`src/rtl/bcd_pkg.sv`:
```
// Shared constants and types for the binary-to-BCD converter and the 7-segment display path.
package bcd_pkg;

  localparam logic [3:0] BCD_MINUS = 4'hA;
  localparam logic [3:0] BCD_BLANK = 4'hF;

  typedef enum logic [1:0] {
    IDLE    = 2'd0,
    CONVERT = 2'd1,
    DONE    = 2'd2
  } bcd_state_t;

  // Smallest digit count d with 10^d > 2^(width-1), i.e. enough for any signed magnitude.
  function automatic int digits_needed(input int width);
    longint limit;
    longint pow10;
    int     d;
    limit = longint'(1) << (width - 1);
    pow10 = 1;
    d     = 0;
    for (int i = 0; i < 20; i++) begin
      if (pow10 <= limit) begin
        pow10 = pow10 * 10;
        d     = d + 1;
      end
    end
    return d;
  endfunction

endpackage

```
`src/rtl/bcd_add3.sv`:
```
// One shift-add-3 correction cell: a BCD digit of 5 or more is pre-biased by 3 before the shift.
module bcd_add3 (
  input  logic [3:0] digit,
  output logic [3:0] adjusted
);

  assign adjusted = (digit >= 4'd5) ? digit + 4'd3 : digit;

endmodule

```
`src/rtl/bin_to_bcd_seq.sv`:
```
// Multi-cycle signed binary to display-coded BCD converter (double dabble), one bit per clock,
// with valid/ready handshakes on both sides and optional leading-zero blanking.
module bin_to_bcd_seq
  import bcd_pkg::*;
#(
  parameter int WIDTH    = 8,
  parameter int DIGITS   = 3,
  parameter bit BLANK_LZ = 1'b1
) (
  input  logic                      clk,
  input  logic                      rst_i,
  input  logic [WIDTH-1:0]          bin_i,
  input  logic                      valid_i,
  output logic                      ready_o,
  output logic [4*(DIGITS+1)-1:0]   digits_o,
  output logic                      valid_o,
  input  logic                      ready_i
);

  localparam int BCD_W = 4 * DIGITS;
  localparam int CNT_W = $clog2(WIDTH + 1);

  if (WIDTH < 4 || WIDTH > 16) begin : g_bad_width
    $error("bin_to_bcd_seq: WIDTH must be in 4..16");
  end
  if (DIGITS < digits_needed(WIDTH)) begin : g_bad_digits
    $error("bin_to_bcd_seq: DIGITS too small for WIDTH");
  end

  bcd_state_t                state_reg;
  logic                      neg_reg;
  logic [WIDTH-1:0]          mag_reg;
  logic [BCD_W-1:0]          bcd_reg;
  logic [CNT_W-1:0]          cnt_reg;
  logic [4*(DIGITS+1)-1:0]   digits_reg;

  logic [WIDTH-1:0]          mag_in;
  logic [BCD_W-1:0]          bcd_adj;
  logic [BCD_W-1:0]          bcd_shift;
  logic [WIDTH-1:0]          mag_shift;
  logic [BCD_W-1:0]          disp_digits;
  logic [DIGITS:1]           lead_zero;
  logic [4*(DIGITS+1)-1:0]   digits_next;

  // Two's-complement negate in WIDTH bits; the most negative value lands on 2^(WIDTH-1) unsigned.
  assign mag_in = bin_i[WIDTH-1] ? (~bin_i + WIDTH'(1)) : bin_i;

  for (genvar gi = 0; gi < DIGITS; gi++) begin : g_add3
    bcd_add3 u_add3 (
      .digit    (bcd_reg[4*gi +: 4]),
      .adjusted (bcd_adj[4*gi +: 4])
    );
  end

  assign {bcd_shift, mag_shift} = {bcd_adj, mag_reg} << 1;

  // lead_zero[k] is set when digits k and above are all zero; the units digit is never blanked.
  assign lead_zero[DIGITS] = 1'b1;
  for (genvar gi = 1; gi < DIGITS; gi++) begin : g_lz
    assign lead_zero[gi] = lead_zero[gi+1] & (bcd_reg[4*gi +: 4] == 4'd0);
  end

  assign disp_digits[3:0] = bcd_reg[3:0];
  for (genvar gi = 1; gi < DIGITS; gi++) begin : g_disp
    assign disp_digits[4*gi +: 4] = (BLANK_LZ && lead_zero[gi]) ? BCD_BLANK : bcd_reg[4*gi +: 4];
  end

  assign digits_next = {(neg_reg ? BCD_MINUS : BCD_BLANK), disp_digits};

  always_ff @(posedge clk or posedge rst_i) begin
    if (rst_i) begin
      state_reg  <= IDLE;
      neg_reg    <= 1'b0;
      mag_reg    <= '0;
      bcd_reg    <= '0;
      cnt_reg    <= '0;
      digits_reg <= {(DIGITS+1){BCD_BLANK}};
    end else begin
      case (state_reg)
        IDLE: begin
          if (valid_i) begin
            neg_reg   <= bin_i[WIDTH-1];
            mag_reg   <= mag_in;
            bcd_reg   <= '0;
            cnt_reg   <= '0;
            state_reg <= CONVERT;
          end
        end
        CONVERT: begin
          if (cnt_reg == CNT_W'(WIDTH)) begin
            digits_reg <= digits_next;
            state_reg  <= DONE;
          end else begin
            bcd_reg <= bcd_shift;
            mag_reg <= mag_shift;
            cnt_reg <= cnt_reg + CNT_W'(1);
          end
        end
        DONE: begin
          if (ready_i) begin
            state_reg <= IDLE;
          end
        end
        default: state_reg <= IDLE;
      endcase
    end
  end

  assign ready_o  = (state_reg == IDLE);
  assign valid_o  = (state_reg == DONE);
  assign digits_o = digits_reg;

endmodule

```
`config.mk`:
```
export PLATFORM = ihp-sg13g2
export DESIGN_NAME = bin_to_bcd_seq
export DESIGN_NICKNAME = d
export VERILOG_FILES = /design/src/rtl/bcd_pkg.sv /design/src/rtl/bcd_add3.sv /design/src/rtl/bin_to_bcd_seq.sv
export SDC_FILE = /design/constraint.sdc
export NUM_CORES = 1
export LEC_CHECK = 0
export BUFFER_PORTS_ARGS = -buffer_cell sg13g2_buf_2
export CORE_ASPECT_RATIO = 1.25
export CORE_MARGIN = 24
export CORE_UTILIZATION = 52
export CTS_CLUSTER_DIAMETER = 40
export CTS_CLUSTER_SIZE = 4
export DETAILED_ROUTE_END_ITERATION = 10
export HOLD_SLACK_MARGIN = 0.15
export PLACE_DENSITY = 0.75
export SLEW_MARGIN = 20
export SYNTH_ARGS = -nofsm -noshare
export SYNTH_HDL_FRONTEND = slang
export SYNTH_HIERARCHICAL = 1
export SYNTH_SLANG_ARGS = --single-unit
export TNS_END_PERCENT = 5
```
`constraint.sdc`:
```
create_clock -name clk -period 1.1 [get_ports clk]
set_clock_uncertainty 0.15 [all_clocks]
set_input_delay 0.11 -clock clk [delete_from_list [all_inputs] [get_ports clk]]
set_output_delay 0.11 -clock clk [all_outputs]
set_load 0.01 [all_outputs]
```
# After elaboration in Yosys (flattened, before gate mapping)
# Cells that the tools add are included.
[totals] regBits=43 input_bits=12 output_inout_bits=18 elab_cells=51
[classes] addsub=5 order_cmp=3 n_eq_ne=7 muxes=20 bitwise_logic=2 n_reduce_logical=8
[ops] operator="12-bit two-way mux" count=2
[ops] operator="4-bit two-way mux" count=6
[ops] operator="8-bit two-way mux" count=3
[ops] operator="12-bit case mux with 2 select lines" count=1
[ops] operator="8-bit case mux with 2 select lines" count=1
[ops] operator="4-bit by 3-bit greater-or-equal comparator with 1-bit output (second input constant)" count=3
[ops] operator="4-bit by 2-bit adder with 4-bit output (second input constant)" count=2
[ops] operator="8-bit by 1-bit adder with 8-bit output (second input constant)" count=1
[ops] operator="4-bit logical NOT" count=2
[ops] operator="8-bit inverter" count=1
[ops] operator="4-bit case mux with 2 select lines" count=1
[ops] operator="2-bit two-way mux" count=3
[ops] operator="3-bit two-way mux" count=2
[ops] operator="2-bit != test (second input constant)" count=3
[ops] operator="2-bit case mux with 3 select lines" count=1
[ops] operator="3-bit AND reduction" count=2
[ops] operator="4-bit by 1-bit adder with 4-bit output (second input constant)" count=1
[ops] operator="4-bit equality test (second input constant)" count=1
[ops] operator="2-bit AND reduction" count=2
[ops] operator="3-bit by 2-bit adder with 3-bit output (second input constant)" count=1
[ops] operator="2-bit by 1-bit equality test with 1-bit output (second input constant)" count=1
[ops] operator="2-bit equality test (second input constant)" count=1
[ops] operator="2-bit logical NOT" count=1
[ops] operator="2-bit by 1-bit != test with 1-bit output (second input constant)" count=1
[ops] operator="2 further kinds" count=2

# Logic depth before layout (Yosys ltp)
# Gate-level depths: netlist of run 1.
[logic_depth] word_depth=5 mapped_depth=6 mapped_depth_nobuf=4

# Cells and area by module
# Netlist of run 1, hierarchy kept.
[by_module_without_submodules] module="bin_to_bcd_seq" instances=1 cells_per_inst=211 area_each_um2=3552.6 seq_area_each_um2=1959.6
[by_module_without_submodules] module="bcd_add3" instances=3 cells_per_inst=13 area_each_um2=143.3 seq_area_each_um2=0.0

# Worst setup path before layout of run 1
# Ideal clock, no wire load.
[synth_timing] path_kind="register to register" from="register state_reg[0]" to="register mag_reg[2]" setup_time_ns=0.122 arrival_time_ns=0.900 t_required_ns=0.828 path_slack_ns=-0.072 stages_incl_launch_ff=7 n_path_buf=2 period_less_slack_ns=1.172 path_cell_list="dfrbpq_1 nor2_1 and2_1 buf_4 or2_2 buf_8 mux2_1"
[synth_via] elab_chain_len=3
[synth_lines] item="start, declared" line_no="bin_to_bcd_seq.sv:30" text="bcd_state_t state_reg;"
[synth_lines] item="start signal, assigned" line_no="bin_to_bcd_seq.sv:72" text="state_reg <= IDLE;"
[synth_lines] item="start signal, assigned" line_no="bin_to_bcd_seq.sv:86" text="state_reg <= CONVERT;"
[synth_lines] item="start signal, assigned" line_no="bin_to_bcd_seq.sv:92" text="state_reg <= DONE;"
[synth_lines] item="2-bit logical NOT *"
[synth_lines] item="net ready_o" line_no="bin_to_bcd_seq.sv:14" text="output logic ready_o,"
[synth_lines] item="2-bit != test (no line) or 2-bit nonzero test (tied branches)"
[synth_lines] item="3-bit AND reduction (no line)"
[synth_lines] item="end signal, assigned" line_no="bin_to_bcd_seq.sv:83" text="mag_reg <= mag_in;"
[synth_lines] item="end signal, assigned" line_no="bin_to_bcd_seq.sv:95" text="mag_reg <= mag_shift;"
[synth_lines] item="end, declared" line_no="bin_to_bcd_seq.sv:32" text="logic [WIDTH-1:0] mag_reg;"
# Mark *: on every way through the listed nets, which the timed path passes. The rest lies on a longest branch.
# A chain may end at the register's enable or synchronous reset.

# Final worst setup path of run 1
[layout_timing] from="input bin_i[5]" to="register mag_reg[6]"
[layout_via] elab_chain_len=5
[layout_lines] item="start, declared" line_no="bin_to_bcd_seq.sv:12" text="input logic [WIDTH-1:0] bin_i,"
[layout_lines] item="8-bit inverter" line_no="bin_to_bcd_seq.sv:46" text="assign mag_in = bin_i[WIDTH-1] ? (~bin_i + WIDTH'(1)) : bin_i;"
[layout_lines] item="8-bit by 1-bit adder with 8-bit output" line_no="bin_to_bcd_seq.sv:46"
[layout_lines] item="8-bit two-way mux" line_no="bin_to_bcd_seq.sv:46"
[layout_lines] item="8-bit two-way mux" line_no="bin_to_bcd_seq.sv:81" text="if (valid_i) begin"
[layout_lines] item="8-bit case mux with 2 select lines" line_no="bin_to_bcd_seq.sv:79" text="case (state_reg)"
# Every way passes these cells. The select of a mux whose other input is x is not followed.

==> summary.md, run 1 <==
| Metric | Value |
|---|---|
| # IOs | 30 |
| Die Wd | 126 microns |
| Antenna diode count | 0 |
| Peak VDD IR | 9860 uV |
| HP Class | flip-flop to flip-flop |
| Final period utilization | 102% |
| Layout cell share with drive strength beyond 1 | 22.1% |
| Ys Warns | 6 |
| Total GRT Usage | 5.39% |
| Detailed placement HPWL | 4980 microns |
| CP bufs+invs | 2 |
| CTS root buffer | buf_4 |
| Vias in the first global route | 1849 |
| Max_slew headroom | 91.0% |
| Setup Crit Path Kind | input pin to flip-flop |
| Antenna violations before repair | 0 |
| Crit path max-delay cell type | dlygate4sd3_1 |
| Final setup violation count | 4 |
| Slew @ Worst Pin | 0.225 ns |
| Pin count of the biggest net entering global routing | 9 |
| Multi-input gate area | 0.00177 sq mm |
| Antenna violation net count after detailed routing | 0 |
| Drc violations | 0 |
| RePlAce Congestion | 0.506 |
| Die ar. | 0.0183 sq mm |
| Initial Util | 53.9% |
| Setup crit start kind | input pin |
| Htree depth | 3 |
| Critical path's largest stage delay | 0.37 ns |
| Final Hold Fails | 0 |
| Outcome | complete, but fails checks |
| Fill count | 361 |
| Post-Route WL | 6980 microns |
| Placed Area | 0.00440 sq mm |
| Mean Syn Cell Area | 16.0 sq um |
| First drt pass iteration count | 4 |
| Well Taps | 0 |
| Setup TNS Final | -0.0401 ns |
| Worst-path fanout max | 5 |
| Max-fanout violation count | 0 |
| DR vias | 1864 |
| Wirelength per Cell | 21.2 microns |
| CTS tree | done |
| Maxcap violations | 0 |
| Vias/cell | 5.65 |
| Iteration-0 DRC Markers | 93 |
| Final slew viol count | 0 |
| Design area | 0.00499 sq mm |
| Core area | 0.00735 sq mm |
| Chip height | 146 microns |
| Fmax | 895 MHz |
| GR Overflow Total | 0 |
| Area Growth Syn to Fin | 26.0% |
| Worst path cell trace | dlygate4sd3_1, buf_2, or2_1, o21ai_1, xor2_1, a221oi_1 |
| Most frequent cells in the layout | 38 x nand2_1, 38 x dfrbpq_1, 34 x o21ai_1 |
| # nets final | 344 |
| CTS Buf Count | 9 |
| Min Tclk post-route | 1.12 ns |
| Clock Latency Late Sink | 0.22 ns |
| Crit. End Element | flip-flop |
| Violated checks | setup timing |
| CTS sink cnt | 40 |
| I/O Buffers | 27 |
| Num rows | 25 |
| Sequential cell area | 0.00196 sq mm |
| PnR worst setup slack | -0.0176 ns |
| Clock tree buffer depth | 2 |
| Critical path's top delay family | buffers and inverters |
| # hold bufs at CTS | 17 |
| Largest register FFs | 13 |
| First-pass GRT wire length | 11200 microns |
| RSZ-0062 raised after global routing | yes |
| Cell count after synthesis | 248 |
| Critical Path AT | 1.05 ns |
| Leak pwr | 0.183 uW |
| WP data required | 1.03 ns |
| Pwr/cell area | 1230 mW/mm^2 |
| Clock transition at path regs | 0.04 ns |
| Synthesized area | 0.00396 sq mm |
tightest hold or removal path, stage by stage, from the launching register on:
cell      delay, ns
dfrbpq_1       0.17
inv_1          0.04
o21ai_1        0.06
where the power goes:
part,switching [uW],internal [uW]
Sequential,301,2860
Combinational,1100,1290
Clock,299,299
Total,1700,4450
worst paths after layout:
| check | slack [ns] | start | cells past startpoint | end |
|---|---|---|---|---|
| min in group asynchronous | 0.42 | rst_i | 3 | mag_reg[3]$_DFFE_PP0P_ |
| worst min register to register | 0.16 | mag_reg[7]$_DFFE_PP0P_ | 2 | bcd_reg[0]$_DFFE_PP0P_ |
| worst max register to register | -0.01 | state_reg[0]$_DFFE_PP0P_ | 5 | mag_reg[1]$_DFFE_PP0P_ |
| max in group asynchronous | 0.04 | rst_i | 5 | digits_o[8]$_DFFE_PP1P_ |
| worst max-delay path | -0.02 | bin_i[5] | 6 | mag_reg[6]$_DFFE_PP0P_ |
| worst min-delay path | 0.16 | mag_reg[7]$_DFFE_PP0P_ | 2 | bcd_reg[0]$_DFFE_PP0P_ |
routing by layer:
layer / wire, microns / vias up / part of all wire [%] / GRT usage, %
Metal1: - / 1023 / - / -
Metal2: 4040 / 817 / 58 / 14.4
Metal3: 2800 / 24 / 40 / 7.85
Metal4: 145 / 0 / 2.1 / 0.0250
Metal5: 0 / - / 0 / 0
per-stage QoR:
step | utilization, % | hold WS [ns] | power (uW) | instances | setup WS, ns
finish | 67.9 | 0.155 | 6150 | 330 | -0.0176
global route | 67.9 | 0.145 | 6590 | 330 | -0.0856
CTS | 65.8 | 0.144 | 6010 | 327 | -0.00925
detailed placement | 59.9 | 0.127 | 5210 | 301 | -0.0438
global placement | 59.9 | 0.119 | 5130 | 301 | 0.0197
floorplan | - | 0.0556 | 4580 | 249 | -0.0643
layout make-up:
type | count | share of cell area (%)
Inverter | 22 | 2.40
Multi-Input combinational cell | 171 | 35.4
Tie cell | 2 | 0.291
Sequential cell | 40 | 39.3
Timing Repair Buffer | 86 | 20.0
Clock buffer | 9 | 2.62
timing repair:
item	4_1_cts	5_1_grt
pin swaps	1	0
endpoints found under the hold margin	24	1
setup buffers	0	3
setup endpoints to repair	23	36
gates resized for setup	7	19
No activity file was read; power rests on OpenSTA's default activity.
==> inputs of run 2 (changes only) <==
--- a/config.mk
+++ b/config.mk
@@ -13,7 +13,7 @@
 export CTS_CLUSTER_SIZE = 4
 export DETAILED_ROUTE_END_ITERATION = 10
 export HOLD_SLACK_MARGIN = 0.15
-export PLACE_DENSITY = 0.75
+export PLACE_DENSITY = 0.79
 export SLEW_MARGIN = 20
 export SYNTH_ARGS = -nofsm -noshare
 export SYNTH_HDL_FRONTEND = slang
==> run 2 against run 1 <==
  * The run still ends with setup timing unresolved
  * Combinational power up 2%
  * Worst setup slack better by 0.013 ns
  * Hold slack got worse by 0.0065 ns
  * Die area is the same
  * Flip-flop and latch count is the same
  * First-iteration DRC count grew 54%
  * Final area grew 0.22%
  * Sequential share of layout area about the same
  * Power up 0.59%
  * Count of clock-buffer cells in the layout unchanged
  * Fmax increased by 1.2%
==> summary.md, run 2 (synthesis results as in run 1) <==
| Metric | Value |
|---|---|
| Outcome | complete, but fails checks |
| Crit. End Element | flip-flop |
| Violated checks | setup timing |
| Final setup violation count | 1 (-3) |
| Detailed placement HPWL | 5040 microns (+1.2%) |
| RePlAce Congestion | 0.519 (+2.6%) |
| RR Startpoint | state_reg[0]$_DFFE_PP0P_ |
| Gate power share | 39.2% (+0.4 points) |
| Clock Latency Late Sink | 0.22 ns (about the same) |
| Clock tree buffer depth | 2 (unchanged) |
| Total GRT Usage | 5.43% (+0.039 points) |
| Max-fanout violation count | 0 (unchanged) |
| Htree depth | 3 (unchanged) |
| Worst Setup SP | bin_i[4] |
| Antenna violation net count after detailed routing | 0 (unchanged) |
| HP Class | flip-flop to flip-flop |
| Clock transition at path regs | 0.04 ns (about the same) |
| Vias in the first global route | 1849 (unchanged) |
| Register share of total power | 51.1% (-0.4 points) |
| GR Overflow Total | 0 (unchanged) |
| Peak VDD IR | 12000 uV (+21%) |
| Initial Util | 53.9% (unchanged) |
| Min Tclk post-route | 1.10 ns (-0.0128 ns) |
| Antenna diode count | 0 (unchanged) |
| Clock network power share | 9.7% (about the same) |
| Worst-path fanout max | 4 (-1) |
| R2R Path End | digits_o[11]$_DFFE_PP1P_ |
| I/O Buffers | 27 (unchanged) |
| Core area | 0.00735 sq mm (unchanged) |
| # IOs | 30 (unchanged) |
| Num rows | 25 (unchanged) |
| CTS root buffer | buf_4 |
| Post-Route WL | 6940 microns (-0.59%) |
| # nets final | 343 (-0.29%) |
| Wirelength per Cell | 21.1 microns (-0.28%) |
| Dpl ws | -0.0253 ns (+0.0186 ns) |
| Final Hold Fails | 0 (unchanged) |
| Setup crit start kind | input pin |
| Worst setup endpoint | mag_reg[6]$_DFFE_PP0P_ |
| Hold path depth | 1 (-1) |
| Well Taps | 0 (unchanged) |
| First-pass GRT wire length | 11300 microns (+0.77%) |
| Leak pwr | 0.182 uW (-0.40%) |
| CTS tree | done |
| Maxcap violations | 0 (unchanged) |
| Iteration-0 DRC Markers | 143 (+54%) |
| First drt pass iteration count | 4 (unchanged) |
| Metal2 Routed Length | 3890 microns (-3.7%) |
| Vias/cell | 5.61 (-0.61%) |
| Area Growth Syn to Fin | 26.3% |
| Commonest non-fill, non-tap cell in the layout | nand2_1 |
| DR vias | 1847 (-0.91%) |
| Drc violations | 0 (unchanged) |
| Reg2Reg Setup Slack | 0.01 ns (+0.02 ns) |
| Net Sw Frac | 27.8% (+0.16 points) |
| Fill count | 356 (-1.4%) |
| Wire length on Metal4 | 194 microns (+34%) |
| WL Metal3 | 2860 microns (+2.1%) |
| CTS sink cnt | 40 (unchanged) |
| Antenna violations before repair | 0 (unchanged) |
| PnR worst setup slack | -0.00474 ns (+0.0128 ns) |
| Final hold slack | 0.149 ns (-0.00654 ns) |
| Die ar. | 0.0183 sq mm (unchanged) |
| Largest register FFs | 13 (unchanged) |
| Setup Crit Path Kind | input pin to flip-flop |
| Critical Path AT | 1.04 ns (about the same) |
| NetSw | 1720 uW (+1.2%) |
| Most frequent cells in the layout | 38 x nand2_1, 37 x dfrbpq_1, 34 x o21ai_1 |
| R2R depth | 6 (+1) |
| RSZ-0062 raised after global routing | yes |
| Pin count of the biggest net entering global routing | 9 (unchanged) |
| WP data required | 1.03 ns (about the same) |
| Die Wd | 126 microns (unchanged) |
| Fmax | 905 MHz (+1.2%) |
| Pwr/cell area | 1240 mW/mm^2 (+0.37%) |
| Final period utilization | 100% (-1.2 points) |
| Slew @ Worst Pin | 0.252 ns (+0.0263 ns) |
| Chip height | 146 microns (unchanged) |
| Layout cell share with drive strength beyond 1 | 23.1% (+0.98 points) |
| CTS Buf Count | 9 (unchanged) |
| Max_slew headroom | 90.0% (-1.0 points) |
| Final slew viol count | 0 (unchanged) |
| Internal power | 4470 uW (+0.36%) |
-- run 2: cell count changes in the layout (fill, tap and decap cells not counted), sizes merged --
cell,change
dlygate4sd3,+1
buf,-2
-- run 2: metrics by stage --
step           cells  power, uW  utilization, %  cell area, sq um   TNS, ns
6_report         329       6180            68.0              5000  -0.00474
5_1_grt          329       6610            68.0              5000    -0.456
4_1_cts          327       6120            66.8              4910         0
3_5_place_dp     301       5310            61.0              4480    -0.159
3_3_place_gp     301       5220            61.0              4480         0
2_1_floorplan    249       4580               -              3970     -2.68
-- run 2: worst min-delay path by stage --
stage	from	endpoint	slack [ns]
floorplan	bin_i[0]	mag_reg[0]$_DFFE_PP0P_	0.06
global placement	digits_o[5]$_DFFE_PP1P_	digits_o[5]$_DFFE_PP1P_	0.12
detailed placement	mag_reg[6]$_DFFE_PP0P_	mag_reg[7]$_DFFE_PP0P_	0.12
CTS	bin_i[3]	mag_reg[3]$_DFFE_PP0P_	0.06
global route	bin_i[3]	mag_reg[7]$_DFFE_PP0P_	0.15
finish	bcd_reg[6]$_DFFE_PP0P_	digits_o[6]$_DFFE_PP1P_	0.15
-- run 2: repair_timing --
item	in CTS	in global routing
setup buffers	0	1
setup endpoints to repair	18	35
endpoints found under the hold margin	25	1
hold buffers	17	1
pin swaps	1	4
resized for setup	5	13
-- run 2: final cells by class --
class,count,area [sq um],share of cell area (%)
clock buffer,9,131,2.61
inverter,22,120,2.39
multi-input combinational,171,1770,35.3
sequential,40,1970,39.3
tie,2,14.5,0.290
timing repair buffer,85,1000,20.1
-- run 2: worst max-delay path, cell delays in order --
cell           delay, ns
dlygate4sd3_1       0.37
buf_2               0.10
or2_1               0.12
o21ai_1             0.10
xor2_1              0.09
a221oi_1            0.15
-- run 2: layer usage --
| layer | global-route usage [%] | part of all wire, % |
|---|---|---|
| Metal2 | 14.2 | 56 |
| Metal4 | 0 | 2.8 |
| Metal5 | 0 | 0 |
| Metal3 | 8.18 | 41 |
-- run 2: power groups by stage --
stage               combinational [uW]  clock [uW]  sequential (uW)
floorplan                         1440           0             3150
global placement                  2060           0             3160
detailed placement                2140           0             3170
CTS                               2350         616             3150
global route                      2710         674             3220
finish                            2430         600             3160
==> inputs of run 3 (changes only) <==
--- a/config.mk
+++ b/config.mk
@@ -5,9 +5,10 @@
 export SDC_FILE = /design/constraint.sdc
 export NUM_CORES = 1
 export LEC_CHECK = 0
+export ABC_AREA = 1
 export BUFFER_PORTS_ARGS = -buffer_cell sg13g2_buf_2
+export CAP_MARGIN = 10
 export CORE_ASPECT_RATIO = 1.25
-export CORE_MARGIN = 24
 export CORE_UTILIZATION = 52
 export CTS_CLUSTER_DIAMETER = 40
 export CTS_CLUSTER_SIZE = 4
==> run 3 against run 2 <==
  * Power decreased by 1.3%
  * Highest routed layer unchanged
  * Sequential share of layout area grew 1.9 points
  * Largest cell class unchanged
  * Sequential power about the same
  * The run still ends with setup timing unresolved
  * Worst setup slack worse by 0.083 ns
  * Critical endpoint is now mag_reg[3]$_DFFE_PP0P_
  * Count of clock-buffer cells in the layout stayed put
==> summary.md, run 3 <==
| Metric | Value |
|---|---|
| Vias in the first global route | 1833 (-0.87%) |
| Critical path's largest stage delay | 0.40 ns (+0.03 ns) |
| Leak pwr | 0.186 uW (+2.2%) |
| Crit. End Element | flip-flop |
| Mean Syn Cell Area | 14.6 sq um (-8.8%) |
| PnR worst setup slack | -0.0878 ns (-0.0830 ns) |
| Worst Setup SP | bin_i[2] |
| Slew @ Worst Pin | 0.234 ns (-0.0175 ns) |
| First drt pass iteration count | 4 (unchanged) |
| RSZ-0062 raised after global routing | yes |
| Area Growth Syn to Fin | 22.0% |
| Pwr/cell area | 1280 mW/mm^2 (+3.7%) |
| Antenna violations before repair | 0 (unchanged) |
| Worst-path fanout max | 3 (-1) |
| Fmax | 842 MHz (-7.0%) |
| Min Tclk post-route | 1.19 ns (+0.0830 ns) |
| Worst path cell trace | buf_2, dlygate4sd3_1, nor3_1, buf_1, nor2_1, xnor2_1, nand2_1, nand3_1, nand2_1 |
| Final Hold Fails | 0 (unchanged) |
| First-pass GRT wire length | 11000 microns (-2.3%) |
| Detailed placement HPWL | 4990 microns (-0.94%) |
| Num rows | 25 (unchanged) |
| Clock transition at path regs | 0.04 ns (about the same) |
| Antenna violation net count after detailed routing | 0 (unchanged) |
| Antenna diode count | 0 (unchanged) |
| Critical Path AT | 1.15 ns (+0.11 ns) |
| Initial Util | 53.8% (-0.13 points) |
| Hold Startpoint | bin_i[1] |
| Crit-path most repeated cell | nand2_1 |
| DR vias | 1838 (-0.49%) |
| Critical path's top delay family | buffers and inverters |
| Drc violations | 0 (unchanged) |
| Outcome | complete, but fails checks |
| CP bufs+invs | 3 (+1) |
| Cell count after synthesis | 268 (+8.1%) |
| Clock tree buffer depth | 2 (unchanged) |
| Ys Warns | 6 (unchanged) |
| CTS Buf Count | 9 (unchanged) |
| Commonest non-fill, non-tap cell in the layout | nand2_1 |
| Layout cell share with drive strength beyond 1 | 23.0% (-0.068 points) |
| RePlAce Congestion | 0.475 (-8.4%) |
| Most frequent cells in the layout | 44 x nand2_1, 41 x inv_1, 39 x dfrbpq_1 |
| CTS sink cnt | 40 (unchanged) |
| Vias/cell | 5.36 (-4.5%) |
| NetSw | 1780 uW (+3.7%) |
| Die Wd | 112 microns (-11%) |
| Final setup violation count | 6 (+5) |
| Crit path max-delay cell type | dlygate4sd3_1 |
| # nets final | 357 (+4.1%) |
| Internal power | 4320 uW (-3.2%) |
| HP Class | input pin to flip-flop |
| Core area | 0.00726 sq mm (-1.2%) |
| Max-fanout violation count | 0 (unchanged) |
| Net Sw Frac | 29.2% (+1.4 points) |
| Synthesized area | 0.00390 sq mm (-1.5%) |
| Final period utilization | 108% (+7.5 points) |
| Register share of total power | 52.3% (+1.2 points) |
| RR Startpoint | cnt_reg[1]$_DFFE_PP0P_ |
| # IOs | 30 (unchanged) |
| Well Taps | 0 (unchanged) |
| Maxcap violations | 0 (unchanged) |
| GR Overflow Total | 0 (unchanged) |
| Pin count of the biggest net entering global routing | 9 (unchanged) |
| Cells after DPL | 318 (+5.6%) |
| Wirelength per Cell | 19.3 microns (-8.4%) |
| Setup Crit Path Kind | input pin to flip-flop |
| Final hold slack | 0.0698 ns (-0.0791 ns) |
| Clock Latency Late Sink | 0.22 ns (about the same) |
| Peak VDD IR | 24200 uV (+100%) |
| Iteration-0 DRC Markers | 109 (-24%) |
| Setup crit start kind | input pin |
| Max_slew headroom | 90.7% (+0.70 points) |
| Largest register FFs | 13 (unchanged) |
| Post-Route WL | 6630 microns (-4.5%) |
| Die ar. | 0.0148 sq mm (-19%) |
| Gate power share | 37.8% (-1.4 points) |
| Htree depth | 3 (unchanged) |
| CTS tree | done |
| Final instance count without filler cells | 343 (+4.3%) |
| Violated checks | setup timing |
| WP data required | 1.06 ns (+0.03 ns) |
| I/O Buffers | 27 (unchanged) |
| Total GRT Usage | 6.77% (+1.3 points) |
| Clock network power share | 9.9% (+0.2 points) |
| Final slew viol count | 0 (unchanged) |
| Chip height | 132 microns (-9.4%) |
| CTS root buffer | buf_4 |
run 3: worst reg2reg max path, stage by stage, from the launching register on:
cell	delay (ns)
dfrbpq_2	0.19
nor2_2	0.06
nand3_1	0.07
buf_4	0.10
nand2_2	0.04
nand2_2	0.10
buf_8	0.11
o21ai_1	0.05
nor2b_1	0.13
run 3: worst paths after layout:
kind | end | slack (ns) | cells past startpoint
setup / recovery | mag_reg[3]$_DFFE_PP0P_ | -0.09 | 9
max in group asynchronous | bcd_reg[2]$_DFFE_PP0P_ | 0.12 | 4
setup reg to reg | cnt_reg[2]$_DFFE_PP0P_ | -0.01 | 8
min in group asynchronous | digits_o[8]$_DFFE_PP1P_ | 0.37 | 3
hold / removal | mag_reg[1]$_DFFE_PP0P_ | 0.07 | 5
hold reg to reg | digits_o[0]$_DFFE_PP1P_ | 0.15 | 2
run 3: power by group through the flow:
stage               registers [uW]  clock network, uW  logic (uW)
finish                        3190                604        2310
global route                  3250                689        2580
CTS                           3190                627        2290
detailed placement            3210                  0        2170
global placement              3190                  0        2090
floorplan                     3150                  0        1520
run 3: cell type report:
cell class                 count  area (sq um)
sequential                    40          1960
inverter                      49           296
timing repair buffer          77           831
clock buffer                   9           131
multi-input combinational    166          1530
tie                            2          14.5
fill                         362          2500
run 3: layer usage:
metal   vias up  global-route usage [%]  routed length (microns)
Metal1     1018                       -                        -
Metal2      775                    18.5                     3890
Metal3       45                    9.38                     2500
Metal4        0                   0.190                      244
Metal5        -                       0                        0
run 3: what timing repair did:
action / 4_1_cts / 5_1_grt
endpoints found under the hold margin: 16 / 4
setup buffers: 3 / 0
gates cloned: 0 / 0
endpoints found under the setup margin: 5 / 36
pin swaps: 1 / 1
hold buffers: 12 / 1
resized for setup: 4 / 10
run 3: per-stage QoR:
step	total power [uW]	utilization (%)	TNS, ns	setup slack (ns)	cell area, sq um
global route	6520	65.6	-2.47	-0.112	4760
CTS	6110	65.0	-0.0149	-0.0149	4710
global placement	5290	59.8	0	0.0354	4340
floorplan	4660	-	0	0.0453	3910
detailed placement	5380	59.8	-0.0130	-0.0130	4340
finish	6100	65.6	-0.235	-0.0878	4760
